`src/rtl/vend_pkg.sv`:
```
// Shared constants for the coin-credit vending controller: FSM state
// encodings, accepted coin codes and a coin legality helper.
package vend_pkg;

   // FSM state encodings; 2'b11 is unused and recovers to COLLECT.
   localparam logic [1:0] COLLECT = 2'b00;
   localparam logic [1:0] VEND    = 2'b01;
   localparam logic [1:0] CHANGE  = 2'b10;

   // Coin codes the front end may present on coin_val.
   localparam logic [1:0] COIN_1 = 2'd1;
   localparam logic [1:0] COIN_2 = 2'd2;

   // A coin is accepted only when it carries one of the known denominations.
   function automatic logic coin_is_legal(input logic [1:0] val);
      return (val == COIN_1) || (val == COIN_2);
   endfunction

endpackage

```
`src/rtl/vend_change_ctrl_if.sv`:
```
// Coin front end <-> vending controller signal bundle.
// master: front end / stimulus side; slave: the controller.
interface vend_change_ctrl_if #(
   parameter int CREDIT_W = 3
);
   logic                coin_valid;
   logic [1:0]          coin_val;
   logic                cancel;
   logic [CREDIT_W-1:0] credit;
   logic                dispense;
   logic                change_pulse;
   logic                coin_reject;
   logic                busy;

   modport master (
      output coin_valid, coin_val, cancel,
      input  credit, dispense, change_pulse, coin_reject, busy
   );

   modport slave (
      input  coin_valid, coin_val, cancel,
      output credit, dispense, change_pulse, coin_reject, busy
   );
endinterface

```
`src/rtl/vend_change_ctrl_credit_counter.sv`:
```
// Credit register: up/down counter with add-coin, subtract-price and
// decrement-by-one controls. Clear has top priority, then subtract,
// decrement and add; the FSM never requests more than one at a time.
module credit_counter #(
   parameter int PRICE    = 5,
   parameter int CREDIT_W = 3
) (
   input  logic                clk,
   input  logic                rst,
   input  logic                clr_i,
   input  logic                add_en_i,
   input  logic [1:0]          add_val_i,
   input  logic                sub_price_en_i,
   input  logic                dec_en_i,
   output logic [CREDIT_W-1:0] count_o
);
   localparam logic [CREDIT_W-1:0] PRICE_W = CREDIT_W'(PRICE);

   logic [CREDIT_W-1:0] count_q;
   logic [CREDIT_W-1:0] count_d;

   // Select the next credit value from the single active control.
   always_comb begin
      count_d = count_q;
      if (clr_i) begin
         count_d = {CREDIT_W{1'b0}};
      end else if (sub_price_en_i) begin
         count_d = count_q - PRICE_W;
      end else if (dec_en_i) begin
         count_d = count_q - CREDIT_W'(1);
      end else if (add_en_i) begin
         count_d = count_q + CREDIT_W'(add_val_i);
      end else begin
         count_d = count_q;
      end
   end

   // Credit storage, cleared asynchronously by rst.
   always_ff @(posedge clk or posedge rst) begin
      if (rst) begin
         count_q <= {CREDIT_W{1'b0}};
      end else begin
         count_q <= count_d;
      end
   end

   assign count_o = count_q;
endmodule

```
`src/rtl/vend_change_ctrl.sv`:
```
// Coin-credit vending controller. Collects coins into the credit counter,
// releases an item for one cycle once credit reaches PRICE, then pays any
// remainder (or a cancelled credit) back as back-to-back change pulses.
module vend_change_ctrl
   import vend_pkg::*;
#(
   parameter int PRICE    = 5,
   parameter int CREDIT_W = 3
) (
   input logic             clk,
   input logic             rst,
   vend_change_ctrl_if.slave bus
);
   // Credit peaks at PRICE+1 (PRICE-1 plus a 2-unit coin) and must not wrap.
   if ((PRICE < 1) || (PRICE > (2 ** CREDIT_W) - 2)) begin : g_bad_price
      $error("vend_change_ctrl: PRICE must lie in 1..2**CREDIT_W-2");
   end

   localparam logic [CREDIT_W:0]   PRICE_X = (CREDIT_W + 1)'(PRICE);
   localparam logic [CREDIT_W-1:0] PRICE_W = CREDIT_W'(PRICE);

   logic [1:0]          state_q;
   logic [1:0]          state_d;
   logic                reject_q;
   logic                reject_d;
   logic [CREDIT_W-1:0] credit_s;
   logic [CREDIT_W:0]   sum_s;
   logic                coin_ok_s;
   logic                add_en_s;
   logic                sub_en_s;
   logic                dec_en_s;
   logic                clr_s;

   assign coin_ok_s = bus.coin_valid && coin_is_legal(bus.coin_val);
   assign sum_s     = {1'b0, credit_s} + (CREDIT_W + 1)'(bus.coin_val);

   // Next-state and counter-control decode; coins are only taken in COLLECT.
   always_comb begin
      state_d  = state_q;
      reject_d = 1'b0;
      add_en_s = 1'b0;
      sub_en_s = 1'b0;
      dec_en_s = 1'b0;
      clr_s    = 1'b0;
      case (state_q)
         COLLECT: begin
            if (coin_ok_s) begin
               add_en_s = 1'b1;
               // Coin is counted before cancel is considered: vend wins.
               if (sum_s >= PRICE_X) begin
                  state_d = VEND;
               end else if (bus.cancel) begin
                  state_d = CHANGE;
               end else begin
                  state_d = COLLECT;
               end
            end else begin
               reject_d = bus.coin_valid;
               if (bus.cancel && (credit_s != {CREDIT_W{1'b0}})) begin
                  state_d = CHANGE;
               end else begin
                  state_d = COLLECT;
               end
            end
         end
         VEND: begin
            reject_d = bus.coin_valid;
            sub_en_s = 1'b1;
            if (credit_s > PRICE_W) begin
               state_d = CHANGE;
            end else begin
               state_d = COLLECT;
            end
         end
         CHANGE: begin
            reject_d = bus.coin_valid;
            dec_en_s = (credit_s != {CREDIT_W{1'b0}});
            if (credit_s > CREDIT_W'(1)) begin
               state_d = CHANGE;
            end else begin
               state_d = COLLECT;
            end
         end
         default: begin
            clr_s   = 1'b1;
            state_d = COLLECT;
         end
      endcase
   end

   // State and coin-reject registers.
   always_ff @(posedge clk or posedge rst) begin
      if (rst) begin
         state_q  <= COLLECT;
         reject_q <= 1'b0;
      end else begin
         state_q  <= state_d;
         reject_q <= reject_d;
      end
   end

   credit_counter #(
      .PRICE    (PRICE),
      .CREDIT_W (CREDIT_W)
   ) u_credit (
      .clk            (clk),
      .rst            (rst),
      .clr_i          (clr_s),
      .add_en_i       (add_en_s),
      .add_val_i      (bus.coin_val),
      .sub_price_en_i (sub_en_s),
      .dec_en_i       (dec_en_s),
      .count_o        (credit_s)
   );

   // Actuator outputs come straight from the state register.
   assign bus.credit       = credit_s;
   assign bus.dispense     = (state_q == VEND);
   assign bus.change_pulse = (state_q == CHANGE);
   assign bus.busy         = (state_q == VEND) || (state_q == CHANGE);
   assign bus.coin_reject  = reject_q;
endmodule

```
`src/flat_wrapper.sv`:
```
// flat-port wrapper written by rule: the top's interface ports become plain ports
module vend_change_ctrl_flat import vend_pkg::*;
#(
   parameter int PRICE    = 5,
   parameter int CREDIT_W = 3
)
  (clk, rst, bus_coin_valid, bus_coin_val, bus_cancel, bus_credit, bus_dispense, bus_change_pulse, bus_coin_reject, bus_busy);
  vend_change_ctrl_if #(.CREDIT_W(CREDIT_W)) bus_i ();
  input logic clk;
  input logic rst;
  input wire logic [$bits(bus_i.coin_valid)-1:0] bus_coin_valid;
  input wire logic [$bits(bus_i.coin_val)-1:0] bus_coin_val;
  input wire logic [$bits(bus_i.cancel)-1:0] bus_cancel;
  output wire logic [$bits(bus_i.credit)-1:0] bus_credit;
  output wire logic [$bits(bus_i.dispense)-1:0] bus_dispense;
  output wire logic [$bits(bus_i.change_pulse)-1:0] bus_change_pulse;
  output wire logic [$bits(bus_i.coin_reject)-1:0] bus_coin_reject;
  output wire logic [$bits(bus_i.busy)-1:0] bus_busy;
  assign bus_i.coin_valid = bus_coin_valid;
  assign bus_i.coin_val = bus_coin_val;
  assign bus_i.cancel = bus_cancel;
  assign bus_credit = bus_i.credit;
  assign bus_dispense = bus_i.dispense;
  assign bus_change_pulse = bus_i.change_pulse;
  assign bus_coin_reject = bus_i.coin_reject;
  assign bus_busy = bus_i.busy;
  vend_change_ctrl #(.PRICE(PRICE), .CREDIT_W(CREDIT_W)) u_core (.clk(clk), .rst(rst), .bus(bus_i));
endmodule
```
`config.mk`:
```
export PLATFORM = ihp-sg13g2
export DESIGN_NAME = vend_change_ctrl_flat
export DESIGN_NICKNAME = d
export VERILOG_FILES = /design/src/rtl/vend_pkg.sv /design/src/rtl/vend_change_ctrl_if.sv /design/src/rtl/vend_change_ctrl_credit_counter.sv /design/src/rtl/vend_change_ctrl.sv /design/src/flat_wrapper.sv
export SDC_FILE = /design/constraint.sdc
export NUM_CORES = 1
export LEC_CHECK = 0
export BUFFER_PORTS_ARGS = -buffer_cell sg13g2_buf_1
export CORE_AREA = 20 20 83 86
export DETAILED_ROUTE_END_ITERATION = 10
export DIE_AREA = 0 0 103 106
export PLACE_DENSITY_LB_ADDON = 0.05
export RECOVER_POWER = 50
export REMOVE_ABC_BUFFERS = 1
export SYNTH_ARGS = -nofsm -noshare
export SYNTH_HDL_FRONTEND = slang
export SYNTH_SLANG_ARGS = --single-unit
```
`constraint.sdc`:
```
create_clock -name clk -period 0.8 [get_ports clk]
set_input_delay 0.08 -clock clk [delete_from_list [all_inputs] [get_ports clk]]
set_output_delay 0.08 -clock clk [all_outputs]
set_load 0.1 [all_outputs]
```
==> out/qor.yml, run 1 <==
job:
  cap_violations: 0
final_layout:
  design_area_um2: 1380
  layout.cells.non_filler: 104
  nets: 112
  fin_util_pct: 36.4
  layout-drive-gt1-share_pct: 27.9
  diodes: 0
  syn2layout_area_growth_pct: 68.4
  final_cell_mix: "28 x buf_1, 11 x buf_2, 7 x a21o_1"
  layout_commonest_cell: "buf_1"
drt:
  ant_nets: 0
  route.metal3.wl_um: 923
  vias: 557
  vias_per_cell: 5.36
  metal4_length_um: 7
  drt_wl_total_mm: 2.14
  drt-initial-drc-count: 35
  drtPass1Iterations: 4
  drt-wirelength-per-cell_um: 20.6
  drcViolationCount: 0
  metal2_length_mm: 1.21
logic_synthesis:
  synth_compound_area_share_pct: 26.0
  synth-xor-area-share_pct: 1.78
  synth_area_per_cell_um2: 14.3
  synth_top_area_share_pct: 36.0
  ys_types: 19
  yosysSeqAreaShare_pct: 36.0
  synth_comb_area_leader: "simple AND/OR/NAND/NOR gates"
  yosys_warnings: 1
  netlist_top_cells_area: "dfrbpq_1 36%, a21o_1 11%, a22oi_1 6.6%, nor2b_1 5.6%, a21oi_1 4.4%"
  muxShareOfSynthArea_pct: 0
  yosys.area_share.simple_pct: 32.0
  synth.ff_latch_count: 6
  syn_inst: 57
  yosysTopAreaCell: "dfrbpq_1"
  syn_area_um2: 816
setup_path:
  worstPathArrival_ns: 0.77
  crit_chain: "buf_2 > nor2b_2 > or2_1 > buf_2 > buf_16"
  worst-endpoint-required_ns: 0.72
  cp-end-kind: "output pin"
  path_class: "reg -> out"
  crit_slowest_cell: "dfrbpq_2"
  cpPeakStageDelay_ns: 0.19
  path_common_cell: "buf_2"
  worstSetupStartpointType: "register"
  crit_fanout: 3
clock_network:
  cts_root_buf: "buf_2"
  clockBufferDepth: 2
  cts_tree: "built"
  clk_latency_ns: 0.14
  htree_levels: 1
  path_clk_slew_ns: 0.04
  cts_hold_buf: 0
  cts_sinks: 6
  cts_buffers: 3
status:
  status: "finished with violations"
  violations: "setup timing"
timing:
  rsz0062_at_grt: "true"
  drv_fanout: 0
  relSlewSlack_pct: 92.8
  worst_clock_skew_ns: 0.00346
  fin_crit_ns: 0.846
  final_hold_viol_count: 0
  fin_crit_sh_pct: 106
  setup_viol: 5
  worst_pin_slew_ns: 0.181
  slew_viol_final: 0
  fin_ws_ns: -0.0465
  timing.fmax_mhz: 1180
floorplan:
  taps: 0
  die_w_um: 103
  rows: 16
  start_util_pct: 21.6
  io-pin-count: 13
  core_area_um2: 3770
  dieArea_um2: 10900
  die_h_um: 106
power_and_ir_drop:
  internal-power_w: 0.00131
  p_leak_nw: 158
  p_switching_w: 0.000875
  clkPwrFrac_pct: 6.4
  ir_drop_mv: 9.46
  seq_power_share_pct: 27.6
  power_frac_comb_pct: 66.1
  swShare_pct: 40.1
  p_per_area_nw_per_um2: 1590
place:
  dp_hpwl_mm: 1.63
  dpl-instance-area_um2: 1150
  placed_cells: 91
  portBuffers: 12
  gp_congestion: 0.493
grt:
  overflow: 0
  grt_pass1_wl_mm: 3.69
  first_global_vias: 615
  antenna_found_initial: 0
  grt_start_max_net_pins: 8
  grt_usage_pct: 3.03
min_path:
  hold_path_class: "in -> reg"
-- per-stage QoR --
| step | TNS [ns] | setup slack (ns) | total power, W | hold WS [ns] |
|---|---|---|---|---|
| floorplan | -2.17 | -0.739 | 0.00128 | 0.188 |
| global placement | -0.165 | -0.0694 | 0.00177 | 0.258 |
| detailed placement | -0.0820 | -0.0332 | 0.00175 | 0.256 |
| CTS | -0.143 | -0.0408 | 0.00207 | 0.104 |
| global route | -0.621 | -0.0996 | 0.00232 | 0.111 |
| finish | -0.171 | -0.0465 | 0.00218 | 0.110 |
-- synth_stat cells --
cell type	instances
o21ai_1	2
nor2_1	5
nand2_1	3
nor2b_2	2
a21oi_1	4
nand3b_1	2
a22oi_1	5
nand3_1	3
nor2b_1	5
or2_1	2
or3_1	2
dfrbpq_1	6
nand2b_1	2
xor2_1	1
a21o_1	7
a221oi_1	1
buf_8	1
inv_1	2
and2_1	2
-- final timing paths --
check | cells past startpoint | end | from | slack [ns]
max reg2reg | 7 | u_core.state_q[1] | u_core.state_q[1] | -0.04
min reg2reg | 3 | u_core.u_credit.count_o[1] | u_core.state_q[0] | 0.42
max in group asynchronous | 2 | u_core.state_q[0] | rst | 0.50
min in group asynchronous | 2 | u_core.u_credit.count_o[1] | rst | 0.28
min | 3 | u_core.state_q[1] | bus_cancel | 0.11
max | 5 | bus_busy | u_core.state_q[1] | -0.05
-- registers in the layout (all words and copies together), names as in the netlist --
signal and flops:
u_core.u_credit.count_o 3, u_core.state_q 2, u_core.bus.coin_reject 1
-- power by group through the flow --
stage / combinational [W] / clock [W] / sequential (W)
2_1_floorplan: 0.000459 / 0 / 0.000816
3_3_place_gp: 0.00118 / 0 / 0.000597
3_5_place_dp: 0.00116 / 0 / 0.000597
4_1_cts: 0.00132 / 0.000147 / 0.000598
5_1_grt: 0.00154 / 0.000163 / 0.000614
6_report: 0.00144 / 0.000139 / 0.000601
-- repair_timing --
| item | in CTS | in global routing |
|---|---|---|
| gates resized for setup | 13 | 6 |
| setup endpoints to repair | 7 | 9 |
| pin swaps | 3 | 10 |
| setup buffers | 8 | 2 |
-- layer usage --
metal   GRT usage, %  up-vias  share of wire (%)
Metal2          7.68      250                 57
Metal5             0        -                  0
Metal1             -      303                  -
Metal3          4.87        4                 43
Metal4             0        0               0.33
-- worst max-delay path, delay by kind of cell (launching register included) --
family,cells,cell delay (ns)
and+or+nand+nor,2,0.18
buffers and inverters,3,0.27
DFF,1,0.19
-- kinds of logic after synthesis --
logic type / Yosys count
xor gates and xnor gates: 1
AOI/OAI and AO/OA: 19
and+or+nand+nor: 28
buffers and inverters: 3
DFF: 6
-- area by class of cell --
cell class	count	area, um2
Fill cell	258	2400
Timing Repair Buffer	45	535
Multi-Input combinational cell	48	501
Sequential cell	6	301
Clock buffer	3	27.2
Inverter	2	10.9
Power figures use the tool's default switching activity.
==> run 2: changes to the inputs <==
- CAP_MARGIN: not set -> 25
- TNS_END_PERCENT: not set -> 50
==> run 2 against run 1 <==
Register-to-register slack is essentially flat. Largest power group unchanged. Die area is the same. First-iteration DRC count shrank 31%. Core utilization shrank 0.29 points. The run still ends with setup timing unresolved. Cell count shrank 1.9%. Cell area shrank 0.79%. Via count shrank 2.5%. Hold slack lost 0.0012 ns.
==> out/qor.yml, run 2 (synthesized netlist as in run 1, its figures left out) <==
status:
  status: "finished with violations"
  violations: "setup timing"
place:
  gp_congestion: 0.493
  placed_cells: 91
  dp_hpwl_mm: 1.63
  portBuffers: 12
drt:
  drt_wl_total_mm: 2.11
  drt-wirelength-per-cell_um: 20.7
  drtPass1Iterations: 4
  drt-initial-drc-count: 24
  vias_per_cell: 5.32
  vias: 543
  drcViolationCount: 0
  ant_nets: 0
floorplan:
  dieArea_um2: 10900
  taps: 0
  rows: 16
  io-pin-count: 13
  core_area_um2: 3770
  die_w_um: 103
  die_h_um: 106
  start_util_pct: 21.6
clock_network:
  clockBufferDepth: 2
  cts_tree: "built"
  cts_root_buf: "buf_2"
  path_clk_slew_ns: 0.04
  clk_latency_ns: 0.14
  cts_buffers: 3
  cts_sinks: 6
  htree_levels: 1
final_layout:
  layout.cells.non_filler: 102
  nets: 110
  largest_reg_flops: 3
  diodes: 0
  layout_commonest_cell: "buf_1"
  layout-drive-gt1-share_pct: 26.5
  final_cell_mix: "27 x buf_1, 10 x buf_2, 7 x a21o_1"
  syn2layout_area_growth_pct: 67.1
power_and_ir_drop:
  ir_drop_mv: 9.44
  p_per_area_nw_per_um2: 1580
  internal-power_w: 0.00130
  clkPwrFrac_pct: 6.4
  finalPower_w: 0.00216
  seq_power_share_pct: 27.9
  p_leak_nw: 159
  p_switching_w: 0.000864
  swShare_pct: 40.0
  power_frac_comb_pct: 65.7
setup_path:
  cp-end-kind: "output pin"
  crit_buf_inv: 3
  crit_fanout: 3
  worstReg2RegStart: "u_core.state_q[1]"
  worstSetupStartpointType: "register"
  crit_chain: "buf_2 > nor2b_2 > or2_1 > buf_2 > buf_16"
  worstPathArrival_ns: 0.76
  worst-endpoint-required_ns: 0.72
  crit_start: "u_core.state_q[1]"
  cpPeakStageDelay_ns: 0.19
  crit_slowest_cell: "dfrbpq_2"
  path_class: "reg -> out"
  crit_family: "buffers and inverters"
  path_common_cell: "buf_2"
grt:
  antenna_found_initial: 0
  first_global_vias: 612
  grt_usage_pct: 3.02
  grt_start_max_net_pins: 8
  overflow: 0
  grt_pass1_wl_mm: 3.66
timing:
  setup_viol: 5
  final_hold_viol_count: 0
  drv_fanout: 0
  rsz0062_at_grt: "true"
  worst_clock_skew_ns: 0.00313
  fin_crit_ns: 0.844
  fin_crit_sh_pct: 106
  timing.fmax_mhz: 1180
  setup_tns_ns: -0.168
  fin_ws_ns: -0.0442
  relSlewSlack_pct: 93.0
  slew_viol_final: 0
  worst_pin_slew_ns: 0.176
min_path:
  hp-start: "bus_cancel"
  hold_path_class: "in -> reg"
job:
  cap_violations: 0
-- run 2: cell types whose count changed in the layout (fill, tap and decap cells not counted), sizes merged --
| cell | change |
|---|---|
| buf | -2 |
-- run 2: metal layers --
| metal | part of all wire, % | global-route usage, % | up-vias | wire length [um] |
|---|---|---|---|---|
| Metal4 | 0.81 | 0 | 0 | 17 |
| Metal3 | 44 | 4.87 | 4 | 923 |
| Metal5 | 0 | 0 | - | 0 |
| Metal1 | - | - | 298 | - |
| Metal2 | 55 | 7.59 | 241 | 1170 |
-- run 2: layout make-up --
type	count	area, um2
fillers	259	2410
repair buffers	43	528
multi-input cells	48	497
flip-flops and latches	6	301
clock buffers	3	27.2
inverters	2	10.9
-- run 2: per-stage QoR --
| stage | utilization (%) | hold slack [ns] | worst slack, ns | instance area [um2] |
|---|---|---|---|---|
| final | 36.2 | 0.109 | -0.0442 | 1360 |
| after detailed placement | 30.4 | 0.256 | -0.0332 | 1150 |
| after CTS | 34.6 | 0.104 | -0.0408 | 1300 |
| after global placement | 30.4 | 0.258 | -0.0694 | 1150 |
| after floorplan | - | 0.188 | -0.739 | 793 |
| after global routing | 36.2 | 0.111 | -0.0975 | 1360 |
-- run 2: path summary, 6_finish.rpt --
path	to	slack (ns)	cells past startpoint
max	bus_busy	-0.04	5
min	u_core.state_q[1]	0.11	3
max reg2reg	u_core.state_q[1]	-0.03	7
min reg2reg	u_core.u_credit.count_o[1]	0.41	3
max in group asynchronous	u_core.state_q[0]	0.50	2
min in group asynchronous	u_core.u_credit.count_o[1]	0.27	2
-- run 2: timing repair --
item                                    CTS  global route
resized for setup                        13             5
endpoints found under the setup margin    7             9
pin swaps                                 3             4
setup buffers                             7             1
hold buffers                              0             0
-- run 2: power groups by stage --
stage | combinational (W) | clock, W | sequential (W)
after floorplan | 0.000459 | 0 | 0.000816
after global placement | 0.00118 | 0 | 0.000597
after detailed placement | 0.00116 | 0 | 0.000597
after CTS | 0.00131 | 0.000147 | 0.000598
after global routing | 0.00152 | 0.000163 | 0.000614
final | 0.00142 | 0.000138 | 0.000602
-- run 2: worst min-delay path, cell delays in order --
cell and delay (ns):
buf_1 0.05, nand3_1 0.04, o21ai_1 0.05
==> run 3: changes to the inputs <==
- REMOVE_ABC_BUFFERS: 1 -> not set
==> run 3 against run 2 <==
The run still ends with setup timing unresolved. Flip-flop and latch count stayed put. Register-to-register slack about the same. Power decreased by 4.9%. Highest routed layer unchanged. Clock skew up 0.0019 ns. Combinational power down 9%. Die area stayed put.
==> out/qor.yml, run 3 (synthesized netlist as in run 1, its figures left out) <==
timing:
  fin_ws_ns: -0.0644
  worst_clock_skew_ns: 0.00505
  drv_fanout: 0
  setup_viol: 6
  fin_crit_ns: 0.864
  fin_crit_sh_pct: 108
  worst_pin_slew_ns: 0.160
  relSlewSlack_pct: 93.6
  rsz0062_at_grt: "true"
  slew_viol_final: 0
  final_hold_viol_count: 0
  timing.fmax_mhz: 1160
min_path:
  hp-start: "bus_cancel"
  hold_depth: 3
  hold_path_class: "in -> reg"
  min_to: "u_core.state_q[1]"
setup_path:
  worstReg2RegStart: "u_core.u_credit.count_o[1]"
  worstPathArrival_ns: 0.78
  r2r_slack_ns: -0.04
  crit_start: "u_core.state_q[1]"
  cp-end-kind: "output pin"
  path_class: "reg -> out"
  reg2reg_to: "u_core.u_credit.count_o[1]"
  crit_slowest_cell: "dfrbpq_2"
  worst-endpoint-required_ns: 0.72
  cpPeakStageDelay_ns: 0.20
  reg2reg_depth: 4
  worstSetupStartpointType: "register"
  crit_chain: "buf_2 > nor2b_2 > or2_2 > buf_8"
  crit_fanout: 4
floorplan:
  die_w_um: 103
  core_area_um2: 3770
  die_h_um: 106
  dieArea_um2: 10900
  io-pin-count: 13
  start_util_pct: 21.6
  rows: 16
  taps: 0
place:
  portBuffers: 12
  gp_congestion: 0.466
  placed_cells: 94
  dp_hpwl_mm: 1.67
final_layout:
  syn2layout_area_growth_pct: 58.9
  regArea_um2: 301
  largest_reg_flops: 3
  layout-drive-gt1-share_pct: 25.2
  num-fill-cells: 264
  fin_util_pct: 34.4
  nets: 110
  diodes: 0
  layout_commonest_cell: "buf_1"
  layout.cells.non_filler: 103
  multi_input_area_um2: 503
  final_cell_mix: "31 x buf_1, 7 x a21o_1, 7 x buf_2, 7 x buf_8"
logic_synthesis:
  syn_nets: 63
drt:
  drt_wl_total_mm: 2.08
  drcViolationCount: 0
  vias_per_cell: 5.16
  drt-wirelength-per-cell_um: 20.2
  ant_nets: 0
  vias: 531
  drt-initial-drc-count: 48
  drtPass1Iterations: 4
job:
  cap_violations: 0
grt:
  grt_usage_pct: 2.89
  grt_start_max_net_pins: 9
  overflow: 0
  first_global_vias: 556
  antenna_found_initial: 0
  grt_pass1_wl_mm: 3.44
power_and_ir_drop:
  p_switching_w: 0.000854
  p_per_area_nw_per_um2: 1580
  clkPwrFrac_pct: 7.7
  power_frac_comb_pct: 62.7
  internal-power_w: 0.00120
  ir_drop_mv: 8.98
  seq_power_share_pct: 29.6
  p_leak_nw: 161
  swShare_pct: 41.5
clock_network:
  path_clk_slew_ns: 0.04
  clockBufferDepth: 2
  cts_root_buf: "buf_2"
  cts_buffers: 3
  clk_latency_ns: 0.15
  cts_sinks: 6
  cts_tree: "built"
  htree_levels: 1
status:
  violations: "setup timing"
  status: "finished with violations"
-- run 3: cell count changes in the layout (fill, tap and decap cells not counted) --
cell    previous run  this run
buf_2             10         7
buf_1             27        31
nor2_1             4         3
buf_8              5         7
buf_4              1         2
or2_1              2         1
or2_2              0         1
buf_16             3         0
nor2_2             1         2
-- run 3: routing by layer --
metal	track usage (%)	routed length, um	vias to the layer above
Metal5	0	0	-
Metal4	0	21	0
Metal3	4.21	853	4
Metal2	7.91	1200	225
Metal1	-	-	302
-- run 3: worst max-delay path, delay by kind of cell, from the launching register on --
kind          cells  cell delay [ns]
buf+inv           2             0.19
flops             1             0.20
simple gates      2             0.24
-- run 3: power by group through the flow --
| stage | Clock [W] | Combinational (W) | Sequential [W] |
|---|---|---|---|
| 4_1_cts | 0.000160 | 0.00124 | 0.000611 |
| 3_3_place_gp | 0 | 0.00119 | 0.000623 |
| 5_1_grt | 0.000170 | 0.00138 | 0.000620 |
| 3_5_place_dp | 0 | 0.00118 | 0.000617 |
| 2_1_floorplan | 0 | 0.000524 | 0.000805 |
| 6_report | 0.000158 | 0.00129 | 0.000608 |
-- run 3: final cells by class --
class                           instances  area share (%)
Multi-Input combinational cell         48            38.7
Timing Repair Buffer                   43            34.5
Sequential cell                         6            23.2
Clock buffer                            4            2.66
Inverter                                2           0.839
-- run 3: worst max path at each step --
stage / end / slack, ns / depth (start not counted)
after floorplan: u_core.u_credit.count_o[1] / -0.49 / 4
after global placement: u_core.u_credit.count_o[1] / -0.09 / 4
after detailed placement: u_core.u_credit.count_o[1] / -0.07 / 5
after CTS: bus_busy / -0.08 / 4
after global routing: bus_busy / -0.12 / 4
final: bus_busy / -0.06 / 4
-- run 3: repair_timing --
item | 4_1_cts | 5_1_grt
setup buffers | 4 | 1
resized for setup | 5 | 4
cloned | 0 | 0
hold buffers | 0 | 0
setup endpoints to repair | 9 | 10
pin swaps | 3 | 6
-- run 3: per-stage QoR --
step | setup slack (ns) | TNS, ns | power [W] | hold WS [ns] | instance area [um2]
2_1_floorplan | -0.492 | -1.68 | 0.00133 | 0.188 | 822
3_3_place_gp | -0.0943 | -0.241 | 0.00181 | 0.268 | 1190
3_5_place_dp | -0.0670 | -0.152 | 0.00180 | 0.272 | 1190
4_1_cts | -0.0754 | -0.225 | 0.00202 | 0.112 | 1270
5_1_grt | -0.116 | -0.663 | 0.00217 | 0.114 | 1300
6_report | -0.0644 | -0.172 | 0.00205 | 0.117 | 1300
